File: config.mk
export PLATFORM = ihp-sg13g2
export DESIGN_NAME = wb_uart
export DESIGN_NICKNAME = d
export VERILOG_FILES = /design/src/rtl/j1_io_pkg.sv /design/src/rtl/uart_fifo.sv /design/src/rtl/wb_uart.sv
export SDC_FILE = /design/constraint.sdc
export NUM_CORES = 1
export LEC_CHECK = 0
export ABC_CLOCK_PERIOD_IN_PS = 2200
export BUFFER_PORTS_ARGS = -buffer_cell sg13g2_buf_2
export CORE_AREA = 18 18 208 305
export DETAILED_ROUTE_END_ITERATION = 12
export DIE_AREA = 0 0 226 323
export GPL_ROUTABILITY_DRIVEN = 0
export HOLD_SLACK_MARGIN = 0.12
export PLACE_DENSITY = 0.79
export SKIP_CTS_REPAIR_TIMING = 1
export SYNTH_ARGS = -nofsm -noshare
export SYNTH_HDL_FRONTEND = slang
export SYNTH_SLANG_ARGS = --single-unit
File: constraint.sdc
create_clock -name sys_clk_i -period 2.2 [get_ports sys_clk_i]
set_clock_uncertainty 0.05 [all_clocks]
set_input_delay 0.11 -clock sys_clk_i [delete_from_list [all_inputs] [get_ports sys_clk_i]]
set_output_delay 0.11 -clock sys_clk_i [all_outputs]
set_load 0.03 [all_outputs]
File: src/rtl/j1_io_pkg.sv
// ============================================================================
// j1_io_pkg: register offsets, STAT bit positions and FSM states of wb_uart.
// Rev 1.0
// ============================================================================
`default_nettype none

package j1_io_pkg;

   typedef enum logic [1:0] {
      REG_DATA = 2'd0,
      REG_STAT = 2'd1,
      REG_DIV  = 2'd2,
      REG_CTRL = 2'd3
   } uart_reg_e;

   localparam int STAT_RX_VALID = 0;
   localparam int STAT_RX_FULL  = 1;
   localparam int STAT_TX_FULL  = 2;
   localparam int STAT_TX_IDLE  = 3;
   localparam int STAT_OVERRUN  = 4;

   typedef enum logic [1:0] {
      TX_IDLE  = 2'd0,
      TX_START = 2'd1,
      TX_DATA  = 2'd2,
      TX_STOP  = 2'd3
   } tx_state_e;

   typedef enum logic [1:0] {
      RX_IDLE  = 2'd0,
      RX_START = 2'd1,
      RX_DATA  = 2'd2,
      RX_STOP  = 2'd3
   } rx_state_e;

endpackage

`default_nettype wire

File: src/rtl/uart_fifo.sv
// ============================================================================
// uart_fifo: synchronous show-ahead FIFO, power-of-2 depth, count-based flags.
// Rev 1.0
// ============================================================================
`default_nettype none

module uart_fifo #(
   parameter int WIDTH = 8,
   parameter int DEPTH = 16
) (
   input  logic                     clk,
   input  logic                     rst_n,
   input  logic                     i_push,
   input  logic [WIDTH-1:0]         i_din,
   input  logic                     i_pop,
   output logic [WIDTH-1:0]         o_dout,
   output logic                     o_full,
   output logic                     o_empty,
   output logic [$clog2(DEPTH):0]   o_count
);
   localparam int ADDR_W = $clog2(DEPTH);
   localparam logic [ADDR_W-1:0] PTR_ONE  = ADDR_W'(1);
   localparam logic [ADDR_W:0]   CNT_ONE  = (ADDR_W + 1)'(1);
   localparam logic [ADDR_W:0]   CNT_FULL = (ADDR_W + 1)'(DEPTH);

   logic [WIDTH-1:0]  mem_q [DEPTH];
   logic [ADDR_W-1:0] wr_ptr_q, wr_ptr_d, rd_ptr_q, rd_ptr_d;
   logic [ADDR_W:0]   count_q, count_d;
   logic              do_push, do_pop;

   assign o_full  = (count_q == CNT_FULL);
   assign o_empty = (count_q == '0);
   assign o_count = count_q;
   assign o_dout  = mem_q[rd_ptr_q];

   always_comb begin
      do_push  = i_push & ~o_full;
      do_pop   = i_pop & ~o_empty;
      wr_ptr_d = do_push ? wr_ptr_q + PTR_ONE : wr_ptr_q;
      rd_ptr_d = do_pop  ? rd_ptr_q + PTR_ONE : rd_ptr_q;
      count_d  = count_q;
      if (do_push && !do_pop) begin
         count_d = count_q + CNT_ONE;
      end else if (do_pop && !do_push) begin
         count_d = count_q - CNT_ONE;
      end
   end

   always_ff @(posedge clk or negedge rst_n) begin
      if (!rst_n) begin
         wr_ptr_q <= '0;
         rd_ptr_q <= '0;
         count_q  <= '0;
      end else begin
         wr_ptr_q <= wr_ptr_d;
         rd_ptr_q <= rd_ptr_d;
         count_q  <= count_d;
      end
   end

   // Storage carries no reset; the count alone defines valid entries.
   always_ff @(posedge clk) begin
      if (do_push) begin
         mem_q[wr_ptr_q] <= i_din;
      end
   end

endmodule

`default_nettype wire

File: src/rtl/wb_uart.sv
// ============================================================================
// wb_uart: Wishbone classic slave 8N1 UART with TX/RX FIFOs and 16x divisor.
// Optional internal loopback via macro WB_UART_LOOPBACK_EN.  Rev 1.0
// ============================================================================
`default_nettype none

module wb_uart #(
   parameter int          FIFO_DEPTH = 16,
   parameter logic [15:0] DIV_RESET  = 16'd26
) (
   input  logic        sys_clk_i,
   input  logic        sys_rst_ni,
   input  logic        wb_cyc_i,
   input  logic        wb_stb_i,
   input  logic        wb_we_i,
   input  logic [2:0]  wb_adr_i,
   input  logic [15:0] wb_dat_i,
   output logic [15:0] wb_dat_o,
   output logic        wb_ack_o,
   input  logic        uart_rxd_i,
   output logic        uart_txd_o,
   output logic        irq_o
);
   import j1_io_pkg::*;

   localparam int CW = $clog2(FIFO_DEPTH) + 1;

   logic        ack_q, ack_d, ovr_q, ovr_d, rx_ie_q, rx_ie_d, lb;
   logic [15:0] dat_q, dat_d, div_q, div_d, tcnt_q, tcnt_d, stat;
   logic        wb_req, tick, tx_push, rx_pop, ovr_clr, ovr_set, adr_unused;
   uart_reg_e   reg_sel;

   logic          tx_full, tx_empty, tx_pop, tx_idle, txd_int, tx_bit_end;
   logic [7:0]    tx_dout, tx_sh_q, tx_sh_d;
   logic [CW-1:0] tx_count, rx_count;
   logic [3:0]    tx_tcnt_q, tx_tcnt_d, rx_tcnt_q, rx_tcnt_d;
   logic [2:0]    tx_bit_q, tx_bit_d, rx_bit_q, rx_bit_d;
   tx_state_e     tx_state_q, tx_state_d;

   logic          rx_full, rx_empty, rx_push, rx_src, rx_s, rx_bit_end, rx_mid;
   logic          sync1_q, sync2_q, last_q;
   logic [7:0]    rx_dout, rx_sh_q, rx_sh_d;
   rx_state_e     rx_state_q, rx_state_d;

   assign adr_unused = wb_adr_i[0];
   assign wb_ack_o   = ack_q;
   assign wb_dat_o   = dat_q;
   assign tx_idle    = (tx_state_q == TX_IDLE) && (tx_count == '0);
   assign irq_o      = (rx_count != '0) & rx_ie_q;
   assign rx_s       = sync2_q;

`ifdef WB_UART_LOOPBACK_EN
   logic lb_q, lb_d;
   assign lb         = lb_q;
   assign uart_txd_o = lb_q ? 1'b1 : txd_int;
   assign rx_src     = lb_q ? txd_int : uart_rxd_i;
`else
   assign lb         = 1'b0;
   assign uart_txd_o = txd_int;
   assign rx_src     = uart_rxd_i;
`endif

   uart_fifo #(.WIDTH(8), .DEPTH(FIFO_DEPTH)) u_tx_fifo (
      .clk(sys_clk_i), .rst_n(sys_rst_ni), .i_push(tx_push), .i_din(wb_dat_i[7:0]),
      .i_pop(tx_pop), .o_dout(tx_dout), .o_full(tx_full), .o_empty(tx_empty), .o_count(tx_count)
   );

   uart_fifo #(.WIDTH(8), .DEPTH(FIFO_DEPTH)) u_rx_fifo (
      .clk(sys_clk_i), .rst_n(sys_rst_ni), .i_push(rx_push), .i_din(rx_sh_q),
      .i_pop(rx_pop), .o_dout(rx_dout), .o_full(rx_full), .o_empty(rx_empty), .o_count(rx_count)
   );

   // Bus decode: the access and its single side effect happen in the request cycle.
   always_comb begin
      wb_req  = wb_cyc_i & wb_stb_i & ~ack_q;
      reg_sel = uart_reg_e'(wb_adr_i[2:1]);
      ack_d   = wb_req;
      dat_d   = '0;
      div_d   = div_q;
      rx_ie_d = rx_ie_q;
      tx_push = 1'b0;
      rx_pop  = 1'b0;
      ovr_clr = 1'b0;
`ifdef WB_UART_LOOPBACK_EN
      lb_d    = lb_q;
`endif
      stat                = '0;
      stat[STAT_RX_VALID] = (rx_count != '0);
      stat[STAT_RX_FULL]  = rx_full;
      stat[STAT_TX_FULL]  = tx_full;
      stat[STAT_TX_IDLE]  = tx_idle;
      stat[STAT_OVERRUN]  = ovr_q;
      if (wb_req && wb_we_i) begin
         case (reg_sel)
            REG_DATA: tx_push = 1'b1;
            REG_STAT: ovr_clr = wb_dat_i[STAT_OVERRUN];
            REG_DIV:  div_d   = wb_dat_i;
            default: begin
               rx_ie_d = wb_dat_i[0];
`ifdef WB_UART_LOOPBACK_EN
               lb_d    = wb_dat_i[1];
`endif
            end
         endcase
      end else if (wb_req) begin
         case (reg_sel)
            REG_DATA: begin
               rx_pop = 1'b1;
               dat_d  = rx_empty ? 16'h0000 : {8'h00, rx_dout};
            end
            REG_STAT: dat_d = stat;
            REG_DIV:  dat_d = div_q;
            default:  dat_d = {14'h0, lb, rx_ie_q};
         endcase
      end
      ovr_d = ovr_clr ? 1'b0 : ovr_q;
      if (ovr_set) begin
         ovr_d = 1'b1;
      end
   end

   // Tick generator and transmitter.
   always_comb begin
      tick       = (tcnt_q == 16'd0);
      tcnt_d     = tick ? div_q : tcnt_q - 16'd1;
      tx_state_d = tx_state_q;
      tx_tcnt_d  = tick ? tx_tcnt_q + 4'd1 : tx_tcnt_q;
      tx_bit_d   = tx_bit_q;
      tx_sh_d    = tx_sh_q;
      tx_pop     = 1'b0;
      tx_bit_end = tick && (tx_tcnt_q == 4'd15);
      txd_int    = 1'b1;
      case (tx_state_q)
         TX_IDLE: begin
            if (!tx_empty) begin
               tx_pop     = 1'b1;
               tx_sh_d    = tx_dout;
               tx_tcnt_d  = 4'd0;
               tx_state_d = TX_START;
            end
         end
         TX_START: begin
            txd_int = 1'b0;
            if (tx_bit_end) begin
               tx_bit_d   = 3'd0;
               tx_state_d = TX_DATA;
            end
         end
         TX_DATA: begin
            txd_int = tx_sh_q[0];
            if (tx_bit_end) begin
               tx_sh_d  = {1'b0, tx_sh_q[7:1]};
               tx_bit_d = tx_bit_q + 3'd1;
               if (tx_bit_q == 3'd7) begin
                  tx_state_d = TX_STOP;
               end
            end
         end
         default: begin
            // Chain straight into the next START so queued bytes go out back-to-back.
            if (tx_bit_end) begin
               tx_state_d = TX_IDLE;
               if (!tx_empty) begin
                  tx_pop     = 1'b1;
                  tx_sh_d    = tx_dout;
                  tx_state_d = TX_START;
               end
            end
         end
      endcase
   end

   // Receiver: start is validated at mid-bit, later samples fall 16 ticks apart.
   always_comb begin
      rx_state_d = rx_state_q;
      rx_tcnt_d  = tick ? rx_tcnt_q + 4'd1 : rx_tcnt_q;
      rx_bit_d   = rx_bit_q;
      rx_sh_d    = rx_sh_q;
      rx_push    = 1'b0;
      ovr_set    = 1'b0;
      rx_bit_end = tick && (rx_tcnt_q == 4'd15);
      rx_mid     = tick && (rx_tcnt_q == 4'd7);
      case (rx_state_q)
         RX_IDLE: begin
            if (last_q && !rx_s) begin
               rx_tcnt_d  = 4'd0;
               rx_state_d = RX_START;
            end
         end
         RX_START: begin
            if (rx_mid) begin
               rx_tcnt_d  = 4'd0;
               rx_bit_d   = 3'd0;
               rx_state_d = rx_s ? RX_IDLE : RX_DATA;
            end
         end
         RX_DATA: begin
            if (rx_bit_end) begin
               rx_sh_d  = {rx_s, rx_sh_q[7:1]};
               rx_bit_d = rx_bit_q + 3'd1;
               if (rx_bit_q == 3'd7) begin
                  rx_state_d = RX_STOP;
               end
            end
         end
         default: begin
            if (rx_bit_end) begin
               rx_state_d = RX_IDLE;
               if (rx_s) begin
                  rx_push = ~rx_full;
                  ovr_set = rx_full;
               end
            end
         end
      endcase
   end

   always_ff @(posedge sys_clk_i or negedge sys_rst_ni) begin
      if (!sys_rst_ni) begin
         ack_q      <= 1'b0;
         dat_q      <= '0;
         div_q      <= DIV_RESET;
         tcnt_q     <= '0;
         rx_ie_q    <= 1'b0;
         ovr_q      <= 1'b0;
         tx_state_q <= TX_IDLE;
         tx_tcnt_q  <= '0;
         tx_bit_q   <= '0;
         tx_sh_q    <= '0;
         rx_state_q <= RX_IDLE;
         rx_tcnt_q  <= '0;
         rx_bit_q   <= '0;
         rx_sh_q    <= '0;
         sync1_q    <= 1'b1;
         sync2_q    <= 1'b1;
         last_q     <= 1'b1;
`ifdef WB_UART_LOOPBACK_EN
         lb_q       <= 1'b0;
`endif
      end else begin
         ack_q      <= ack_d;
         dat_q      <= dat_d;
         div_q      <= div_d;
         tcnt_q     <= tcnt_d;
         rx_ie_q    <= rx_ie_d;
         ovr_q      <= ovr_d;
         tx_state_q <= tx_state_d;
         tx_tcnt_q  <= tx_tcnt_d;
         tx_bit_q   <= tx_bit_d;
         tx_sh_q    <= tx_sh_d;
         rx_state_q <= rx_state_d;
         rx_tcnt_q  <= rx_tcnt_d;
         rx_bit_q   <= rx_bit_d;
         rx_sh_q    <= rx_sh_d;
         sync1_q    <= rx_src;
         sync2_q    <= sync1_q;
         last_q     <= sync2_q;
`ifdef WB_UART_LOOPBACK_EN
         lb_q       <= lb_d;
`endif
      end
   end

endmodule

`default_nettype wire

# Yosys cells after proc, flatten, opt, wreduce, memory -nomap -nowiden
# Memories as Yosys holds them, arrays and structs flattened.
# Cells that the tools add are included.
[word_totals]
ram_bits = 256
ff_bits = 114
word_cells = 175
out_inout_bits = 19
input_bits = 25
mem_count = 2
[memory_table]
columns = ["memory", "words", "width", "rd", "rd_ports_with_merged_regs", "wr", "line", "rtl"]
rows = [
  ["u_rx_fifo.mem_q", 16, 8, 1, 0, 1, "uart_fifo.sv:26", "logic [WIDTH-1:0] mem_q [DEPTH];"],
  ["u_tx_fifo.mem_q", 16, 8, 1, 0, 1, "uart_fifo.sv:26", ""],
]
[op_classes]
eq_ne = 21
addsub = 13
reduce_logical = 40
mux = 62
bitwise = 14
[ops]
columns = ["operator", "n"]
rows = [
  ["2-to-1 mux 16 bit", 3],
  ["one-hot mux 16 bit (3 select lines)", 1],
  ["2-to-1 mux 8 bit", 4],
  ["adder 4 x 1 -> 4 bit, second input constant", 6],
  ["2-to-1 mux 4 bit", 6],
  ["one-hot mux 8 bit (3 select lines)", 1],
  ["2-to-1 mux 2 bit", 11],
  ["2-to-1 mux 1 bit", 21],
  ["2-to-1 mux 5 bit", 4],
  ["zero test 16 bit", 1],
  ["!= test 2 bit, second input constant", 8],
  ["subtractor 16 x 1 -> 16 bit, second input constant", 1],
  ["2-to-1 mux 3 bit", 4],
  ["one-hot mux 2 bit (3 select lines)", 2],
  ["one-hot mux 3 bit (2 select lines)", 2],
  ["nonzero test 2 bit", 6],
  ["adder 5 x 1 -> 5 bit, second input constant", 2],
  ["equality test 5 bit, second input constant", 2],
  ["logical AND 1 bit", 10],
  ["zero test 5 bit", 2],
  ["AND reduction 5 bit", 2],
  ["subtractor 5 x 1 -> 5 bit, second input constant", 2],
  ["AND reduction 3 bit", 3],
  ["equality test 4 bit, second input constant", 2],
  ["other kinds (16)", 44],
]

# Logic depth before layout (Yosys ltp)
# Gate-level depths: netlist of run 1.
[logic_depth]
depth_word = 10
depth_mapped = 10
mapped_depth_nobuf = 5

# Hierarchy
# Synthesis of run 1 repeated with hierarchy kept, for this count alone.
[unflattened]
hier_cells = 1378
hier_area_um2 = 32414.8
[modules_own_cells]
columns = ["module", "seq_area_each_um2", "area_per_inst_um2", "n_inst", "cells_each"]
rows = [
  ["uart_fifo at u_tx_fifo", 6907.4, 12584.1, 1, 491],
  ["uart_fifo at u_rx_fifo", 6907.4, 12122.0, 1, 455],
  ["wb_uart", 4311.0, 7708.7, 1, 432],
]

# Worst setup path before layout of run 1
# Ideal clock, no wire load.
[synth_timing]
path_type = "register to register"
start = "register tcnt_q[0]"
end = "memory u_rx_fifo.mem_q[3][0]"
setup_ps = 122
path_buffers = 4
period_less_slack_ps = 1577
path_slack_ps = 623
t_arrival_ps = 1404
path_stages_with_launch = 10
required_ps = 2028
path_cell_list = "dfrbpq_1 > buf_8 > or4_1 > buf_4 > nor4_2 > nand4_1 > buf_4 > nor4_2 > buf_8 > mux2_1"
[synth_via]
elab_chain_cells = 7
[synth_lines]
columns = ["item", "line", "rtl"]
rows = [
  ["from (decl)", "wb_uart.sv:29", "logic [15:0] dat_q, dat_d, div_q, div_d, tcnt_q, tcnt_d, stat;"],
  ["from (signal assigned)", "wb_uart.sv:244", "tcnt_q <= tcnt_d;"],
  ["zero test 16 bit", "wb_uart.sv:124", "tick = (tcnt_q == 16'd0);"],
  ["logical AND 1 bit", "wb_uart.sv:181", "rx_bit_end = tick && (rx_tcnt_q == 4'd15);"],
  ["2-to-1 mux 1 bit", "wb_uart.sv:207", "if (rx_bit_end) begin"],
  ["2-to-1 mux 1 bit", "wb_uart.sv:183", "case (rx_state_q)"],
  ["bitwise AND 1 bit", "uart_fifo.sv:37", "do_push = i_push & ~o_full;"],
  ["2-to-1 mux 1 bit", "uart_fifo.sv:63", "if (do_push) begin"],
  ["2-to-1 mux 1 bit (implied by the code)", "uart_fifo.sv:64", "mem_q[wr_ptr_q] <= i_din;"],
  ["to (decl)", "uart_fifo.sv:26", ""],
]
# Every way passes these cells.

# Final worst setup path of run 1
[layout_timing]
start = "register tcnt_q[10]"
end = "memory u_rx_fifo.mem_q[10][5]"
# The elaborated chain is that of the path after synthesis.

==> summary.txt, run 1 <==
worst setup path class = reg -> reg
number of hold violations in the final report = 0
die outline height = 323 um
share of the clock period used by the worst path after layout = 0.888
fraction of synthesized area in multiplexers = 0.245
GRT Total Usage = 0.100
IO buf count = 42
register area share after synthesis = 0.560
Syn-to-layout area delta = 15.2%
TritonCTS clock tree = done
ant diodes = 0
WP data required = 2.30 ns
Core Rows = 75
maximum frequency from static timing analysis = 512 MHz
cell area after technology mapping = 32400 sq um
simple logic cell fraction of the synthesized area = 0.0899
critical-path cell with the highest stage delay = or4_1
ratio of cells with drive above 1 in the final layout = 0.0771
leakage = 1310 nW
Avg WL per Cell = 32.0 um
clock buffer depth = 3
Final Max Slew Viols = 0
area fraction in compound gates after synthesis = 0.0365
count of nets left with antenna violations after detail routing = 0
Initial Util = 0.602
largest incremental delay on the critical path = 0.33 ns
unrepaired setup endpoints after global routing = no
DRC errors left = 0
Starting DRT DRC Count = 718
Critical Path Sink Type = register
synthesized-area fraction occupied by xor and xnor cells = 0.0161
via count of the routed design = 11490
combinational family with the most area after synthesis = multiplexers
Netlist cell types = 38
first-pass iteration count of the detailed router = 5
HPWL Detailed = 40800 um
root buffer cell = buf_16
register bit total from synthesis = 370
Layout fillers = 2191
clock-pin slew on the worst setup and hold paths = 0.02 ns
ordered list of cells on the worst path = or4_1 -> or2_1 -> or4_1 -> nor4_1 -> buf_1 -> mux2_1
largest net degree at the start of global routing = 9
wire length of the first global-routing pass = 85000 um
clock buffer count from CTS = 56
Worst path top cell family by delay = simple AND/OR/NAND/NOR gates
final worst path period need = 1.95 ns
count of final setup violators = 0
residual overflow from global routing = 0
mean area per synthesized cell = 23.5 sq um
Critical Path Fanout Max = 8
placeable core region = 53800 sq um
cell accounting for the most synthesized area = dfrbpq_1
routed vias/inst = 6.57
clock latency on the worst-skew pair = 0.27 ns
number of max-fanout violations in the final report = 0
routed wire length = 56000 um
portion of synthesized cell area occupied by the leading cell type = 0.560
width of the die = 226 um
Clock Sinks = 370
Tap Cells = 0
most used cell along the critical path = or4_1
num ports = 44
Worst Hold Class = in -> reg
Pwr per Cell Area = 472 nW/um^2
Nets = 1775
status = complete, no violations
DIE AREA = 73000 sq um
largest cells by area after synthesis = dfrbpq_1 56%, mux2_1 16%, mux4_1 8.7%, buf_1 1.7%, buf_2 1.5%
VDD IR-drop max = 8240 uV
Max Cap Violations = 0
setup total negative slack = 0 ns
kind of start point of the critical path = register
arrival time of data at the critical path endpoint = 2.05 ns
post-layout total power = 0.0176 W
initial antenna violation count = 0
buffer and inverter count on the worst path = 1
CTS H-Tree Depth = 3
tightest slew margin relative to the limit = 0.825
dominant synthesized flop cell = dfrbpq_1
number of warning messages in the yosys log = 1
Syn Inst Count = 1378
transition at the pin with the smallest max-transition slack = 0.440 ns
number of global-route vias before repair = 11764
==> where the power goes <==
part	internal, W	switching [W]
Combinational	0.00109	0.000721
Clock	0.00383	0.00195
Sequential	0.00974	0.000263
==> per-layer routing <==
| metal | global-route usage | vias up | routed length [um] |
|---|---|---|---|
| Metal5 | 0 | - | 31 |
| Metal4 | 0.00289 | 2 | 2030 |
| Metal3 | 0.135 | 282 | 21000 |
| Metal2 | 0.280 | 5411 | 32900 |
| Metal1 | - | 5795 | - |
==> synth_stat cells (5+ instances only) <==
master	count
a21o_1	8
a21oi_1	43
a221oi_1	9
a22oi_1	18
and2_1	21
and3_1	7
and4_1	6
buf_1	76
buf_2	52
buf_4	14
buf_8	9
dfrbpq_1	370
inv_1	37
mux2_1	282
mux4_1	74
nand2_1	57
nand2b_1	10
nand3_1	29
nand3b_1	6
nand4_1	34
nor2_1	46
nor2b_1	23
nor3_1	15
nor3_2	6
nor4_1	18
o21ai_1	40
or2_1	7
or3_1	5
or4_1	6
xnor2_1	21
xor2_1	15
==> stage by stage <==
step                       util  cells  cell area, sq um  hold slack, ns  worst slack, ns
after global routing      0.694   1750             37300           0.126           0.0961
after detailed placement  0.638   1669             34300           0.134            0.275
after floorplan               -   1633             34200           0.111            0.623
final                     0.694   1750             37300           0.132            0.246
after CTS                 0.687   1727             36900          -0.146            0.251
after global placement    0.638   1669             34300           0.135            0.301
==> state kept, by name, summed over array words and instances (netlist names), 2 cells and up <==
| signal | cells |
|---|---|
| u_tx_fifo.rd_ptr_q | 4 |
| rx_bit_q | 3 |
| u_rx_fifo.mem_q | 128 |
| tcnt_q | 16 |
| rx_sh_q | 8 |
| u_tx_fifo.wr_ptr_q | 4 |
| div_q | 16 |
| u_tx_fifo.mem_q | 128 |
| rx_tcnt_q | 4 |
| u_rx_fifo.wr_ptr_q | 4 |
| tx_state_q | 2 |
| tx_bit_q | 3 |
| u_rx_fifo.o_count | 5 |
| wb_dat_o | 16 |
| u_rx_fifo.rd_ptr_q | 4 |
| rx_state_q | 2 |
| tx_tcnt_q | 4 |
| u_tx_fifo.o_count | 5 |
| tx_sh_q | 8 |
==> layout make-up <==
| class | instances | area (sq um) | share of cell area |
|---|---|---|---|
| Inverter | 37 | 201 | 0.00540 |
| Clock buffer | 58 | 2630 | 0.0705 |
| Timing Repair Buffer | 214 | 1930 | 0.0517 |
| Tie cell | 256 | 1860 | 0.0498 |
| Sequential cell | 370 | 18100 | 0.486 |
| Multi-Input combinational cell | 815 | 12600 | 0.337 |
==> worst reg2reg max path: stages (launching register included) <==
cell      delay (ns)
dfrbpq_1        0.20
or4_1           0.29
or2_1           0.20
or4_1           0.33
nor4_1          0.30
buf_1           0.26
mux2_1          0.21
==> kinds of logic (layout without fill, tap and decap cells) <==
family	count (synthesis)	in the layout
other	1	256
AOI/OAI and AO/OA	118	118
buffers and inverters	192	309
xor gates and xnor gates	36	36
and+or+nand+nor	305	305
DFF	370	370
muxes	356	356
==> final timing paths <==
| check | start | end | slack, ns | cells past startpoint |
|---|---|---|---|---|
| hold reg to reg | sync1_q$_DFF_PN1_ | rx_s$_DFF_PN1_ | 0.14 | 0 |
| setup / recovery | tcnt_q[10]$_DFF_PN0_ | u_rx_fifo.mem_q[10][5]$_DFFE_PP_ | 0.25 | 6 |
| min in group asynchronous | sys_rst_ni | u_tx_fifo.o_count[4]$_DFFE_PN0P_ | 0.39 | 2 |
| hold / removal | wb_cyc_i | wb_ack_o$_DFF_PN0_ | 0.13 | 3 |
| setup reg to reg | tcnt_q[10]$_DFF_PN0_ | u_rx_fifo.mem_q[10][5]$_DFFE_PP_ | 0.25 | 6 |
| max in group asynchronous | sys_rst_ni | u_tx_fifo.rd_ptr_q[3]$_DFFE_PN0P_ | 0.97 | 5 |
==> cells in the final DEF, fill, tap and decap left out, drive strengths merged <==
cell / n
xnor2: 21
a22oi: 18
mux2: 282
or2: 8
nor3: 21
tiehi: 256
nand3: 29
and2: 21
a221oi: 9
a21oi: 43
dlygate4sd3: 23
nor4: 22
nand4: 34
nor2: 47
or3: 6
buf: 249
xor2: 15
inv: 37
and4: 6
or4: 6
nand2: 59
nand2b: 10
nand3b: 6
dfrbpq: 370
and3: 7
nor2b: 23
o21ai: 40
mux4: 74
a21o: 8
(Power assumes the default switching activity.)
==> run 2: changes to the inputs <==
Settings changed: CORE_AREA 18 18 208 305 to 20 20 210 307, DIE_AREA 0 0 226 323 to 0 0 230 327.
==> run 2 against run 1 <==
Effect of this change: maximum frequency shrank 1.3%; total power hardly changed; register-to-register slack worse by 0.03 ns; via count decreased by 1.2%; die area grew 3.0%; core utilization is essentially flat; first-iteration DRC count is 26% lower; non-clock buffer count is 5 higher.
==> summary.txt, run 2 (synthesis results as in run 1) <==
residual overflow from global routing = 0 (unchanged)
first-pass iteration count of the detailed router = 4 (was 5)
transition at the pin with the smallest max-transition slack = 0.446 ns (was 0.440 ns)
number of standard cells in the layout, taps in and fillers out = 1755 (was 1750)
final worst path period need = 1.98 ns (was 1.95 ns)
arrival time of data at the critical path endpoint = 2.08 ns (was 2.05 ns)
count of nets left with antenna violations after detail routing = 0 (unchanged)
detailed-routing wirelength on Metal2 = 33300 um (was 32900 um)
Starting DRT DRC Count = 530 (was 718)
final core occ = 0.694 (about the same)
routed vias/inst = 6.47 (was 6.57)
kind of start point of the critical path = register (unchanged)
leakage = 1300 nW (was 1310 nW)
number of max-fanout violations in the final report = 0 (unchanged)
routed wire length = 54500 um (was 56000 um)
tightest slew margin relative to the limit = 0.822 (was 0.825)
root buffer cell = buf_16 (unchanged)
via count of the routed design = 11354 (was 11490)
width of the die = 230 um (was 226 um)
Initial Util = 0.602 (unchanged)
count of final setup violators = 0 (unchanged)
Nets = 1780 (was 1775)
ant diodes = 0 (unchanged)
largest incremental delay on the critical path = 0.31 ns (was 0.33 ns)
Final Max Slew Viols = 0 (unchanged)
GRT Total Usage = 0.0951 (was 0.100)
setup total negative slack = 0 ns (unchanged)
Core Rows = 75 (unchanged)
worst setup path class = reg -> reg (unchanged)
Avg WL per Cell = 31.0 um (was 32.0 um)
critical-path cell with the highest stage delay = or4_1 (unchanged)
Critical Path Fanout Max = 8 (unchanged)
Critical Path Sink Type = register (unchanged)
ratio of cells with drive above 1 in the final layout = 0.0752 (was 0.0771)
Metal3 wirelength from detailed routing = 19800 um (was 21000 um)
Tap Cells = 0 (unchanged)
TritonCTS clock tree = done (unchanged)
most used cell along the critical path = nor4_2 (was or4_1)
share of the clock period used by the worst path after layout = 0.900 (was 0.888)
num ports = 44 (unchanged)
buffer and inverter count on the worst path = 2 (was 1)
HPWL Detailed = 40900 um (was 40800 um)
largest net degree at the start of global routing = 9 (unchanged)
Max Cap Violations = 0 (unchanged)
VDD IR-drop max = 5280 uV (was 8240 uV)
number of global-route vias before repair = 11667 (was 11764)
biggest regs = u_rx_fifo.mem_q: 128 flops, u_tx_fifo.mem_q: 128 flops (unchanged)
wire length of the first global-routing pass = 83900 um (was 85000 um)
clock buffer depth = 3 (unchanged)
DRC errors left = 0 (unchanged)
unrepaired setup endpoints after global routing = no (unchanged)
CTS H-Tree Depth = 3 (unchanged)
placeable core region = 53800 sq um (unchanged)
clock latency on the worst-skew pair = 0.27 ns (about the same)
commonest cells after routing, fill and taps aside = 370 x dfrbpq_1, 282 x mux2_1, 256 x tiehi (unchanged)
die outline height = 327 um (was 323 um)
Layout fillers = 2209 (was 2191)
wire length on Metal4 = 1370 um (was 2030 um)
Clock Sinks = 370 (unchanged)
WP data required = 2.30 ns (about the same)
Syn-to-layout area delta = 15.2% (about the same)
maximum frequency from static timing analysis = 505 MHz (was 512 MHz)
most common cell after layout, fill and taps aside = dfrbpq_1 (unchanged)
Top Metal Used = Metal5 (unchanged)
number of hold violations in the final report = 0 (unchanged)
initial antenna violation count = 0 (unchanged)
ordered list of cells on the worst path = or4_1 -> nor4_2 -> nand4_1 -> buf_1 -> nor4_2 -> buf_2 -> mux2_1 (was or4_1 -> or2_1 -> or4_1 -> nor4_1 -> buf_1 -> mux2_1)
Worst path top cell family by delay = simple AND/OR/NAND/NOR gates (unchanged)
clock buffer count from CTS = 56 (unchanged)
Worst Hold Class = reg -> reg (was in -> reg)
DIE AREA = 75200 sq um (was 73000 sq um)
Pwr per Cell Area = 471 nW/um^2 (was 472 nW/um^2)
clock-pin slew on the worst setup and hold paths = 0.02 ns (about the same)
IO buf count = 42 (unchanged)
placed cell count = 1673 (was 1669)
status = complete, no violations (unchanged)
-- run 2: worst reg2reg max path, stage by stage, from the launching register on --
cell      delay, ns
dfrbpq_1       0.23
or4_1          0.32
nor4_2         0.27
nand4_1        0.23
buf_1          0.21
nor4_2         0.14
buf_2          0.21
mux2_1         0.20
-- run 2: final cells by class --
class                   instances  area [sq um]  area share
repair buffers                219          1950      0.0522
tie cells                     256          1860      0.0498
inverters                      37           201     0.00540
flip-flops and latches        370         18100       0.486
clock buffers                  58          2630      0.0705
multi-input cells             815         12600       0.336
-- run 2: routing by layer --
| metal | GRT usage | vias to the layer above |
|---|---|---|
| Metal5 | 0 | - |
| Metal4 | 0.00366 | 2 |
| Metal3 | 0.125 | 189 |
| Metal2 | 0.266 | 5345 |
| Metal1 | - | 5818 |
-- run 2: path summary, 6_finish.rpt --
check                                                         end                start  slack (ns)  cells after the start
worst max register to register    u_rx_fifo.mem_q[3][4]$_DFFE_PP_  tcnt_q[0]$_DFF_PN0_        0.22                      7
min in group asynchronous                  wb_dat_o[15]$_DFF_PN0_           sys_rst_ni        0.16                      2
worst max-delay path              u_rx_fifo.mem_q[3][4]$_DFFE_PP_  tcnt_q[0]$_DFF_PN0_        0.22                      7
max in group asynchronous       u_tx_fifo.wr_ptr_q[3]$_DFFE_PN0P_           sys_rst_ni        1.36                      4
worst min register to register                     rx_s$_DFF_PN1_    sync1_q$_DFF_PN1_        0.14                      0
worst min-delay path                               rx_s$_DFF_PN1_    sync1_q$_DFF_PN1_        0.14                      0
-- run 2: report_power, final --
group	internal, W	switching (W)
registers	0.00974	0.000280
logic	0.00111	0.000702
clock network	0.00383	0.00193
total	0.0147	0.00291
-- run 2: stage by stage --
step	hold slack [ns]	power [W]	setup slack, ns	area [sq um]
6_report	0.141	0.0176	0.221	37300
5_1_grt	0.143	0.0180	0.0674	37300
4_1_cts	-0.149	0.0176	0.225	36900
3_5_place_dp	0.134	0.0118	0.237	34300
3_3_place_gp	0.135	0.0118	0.263	34300
2_1_floorplan	0.111	0.0115	0.623	34200
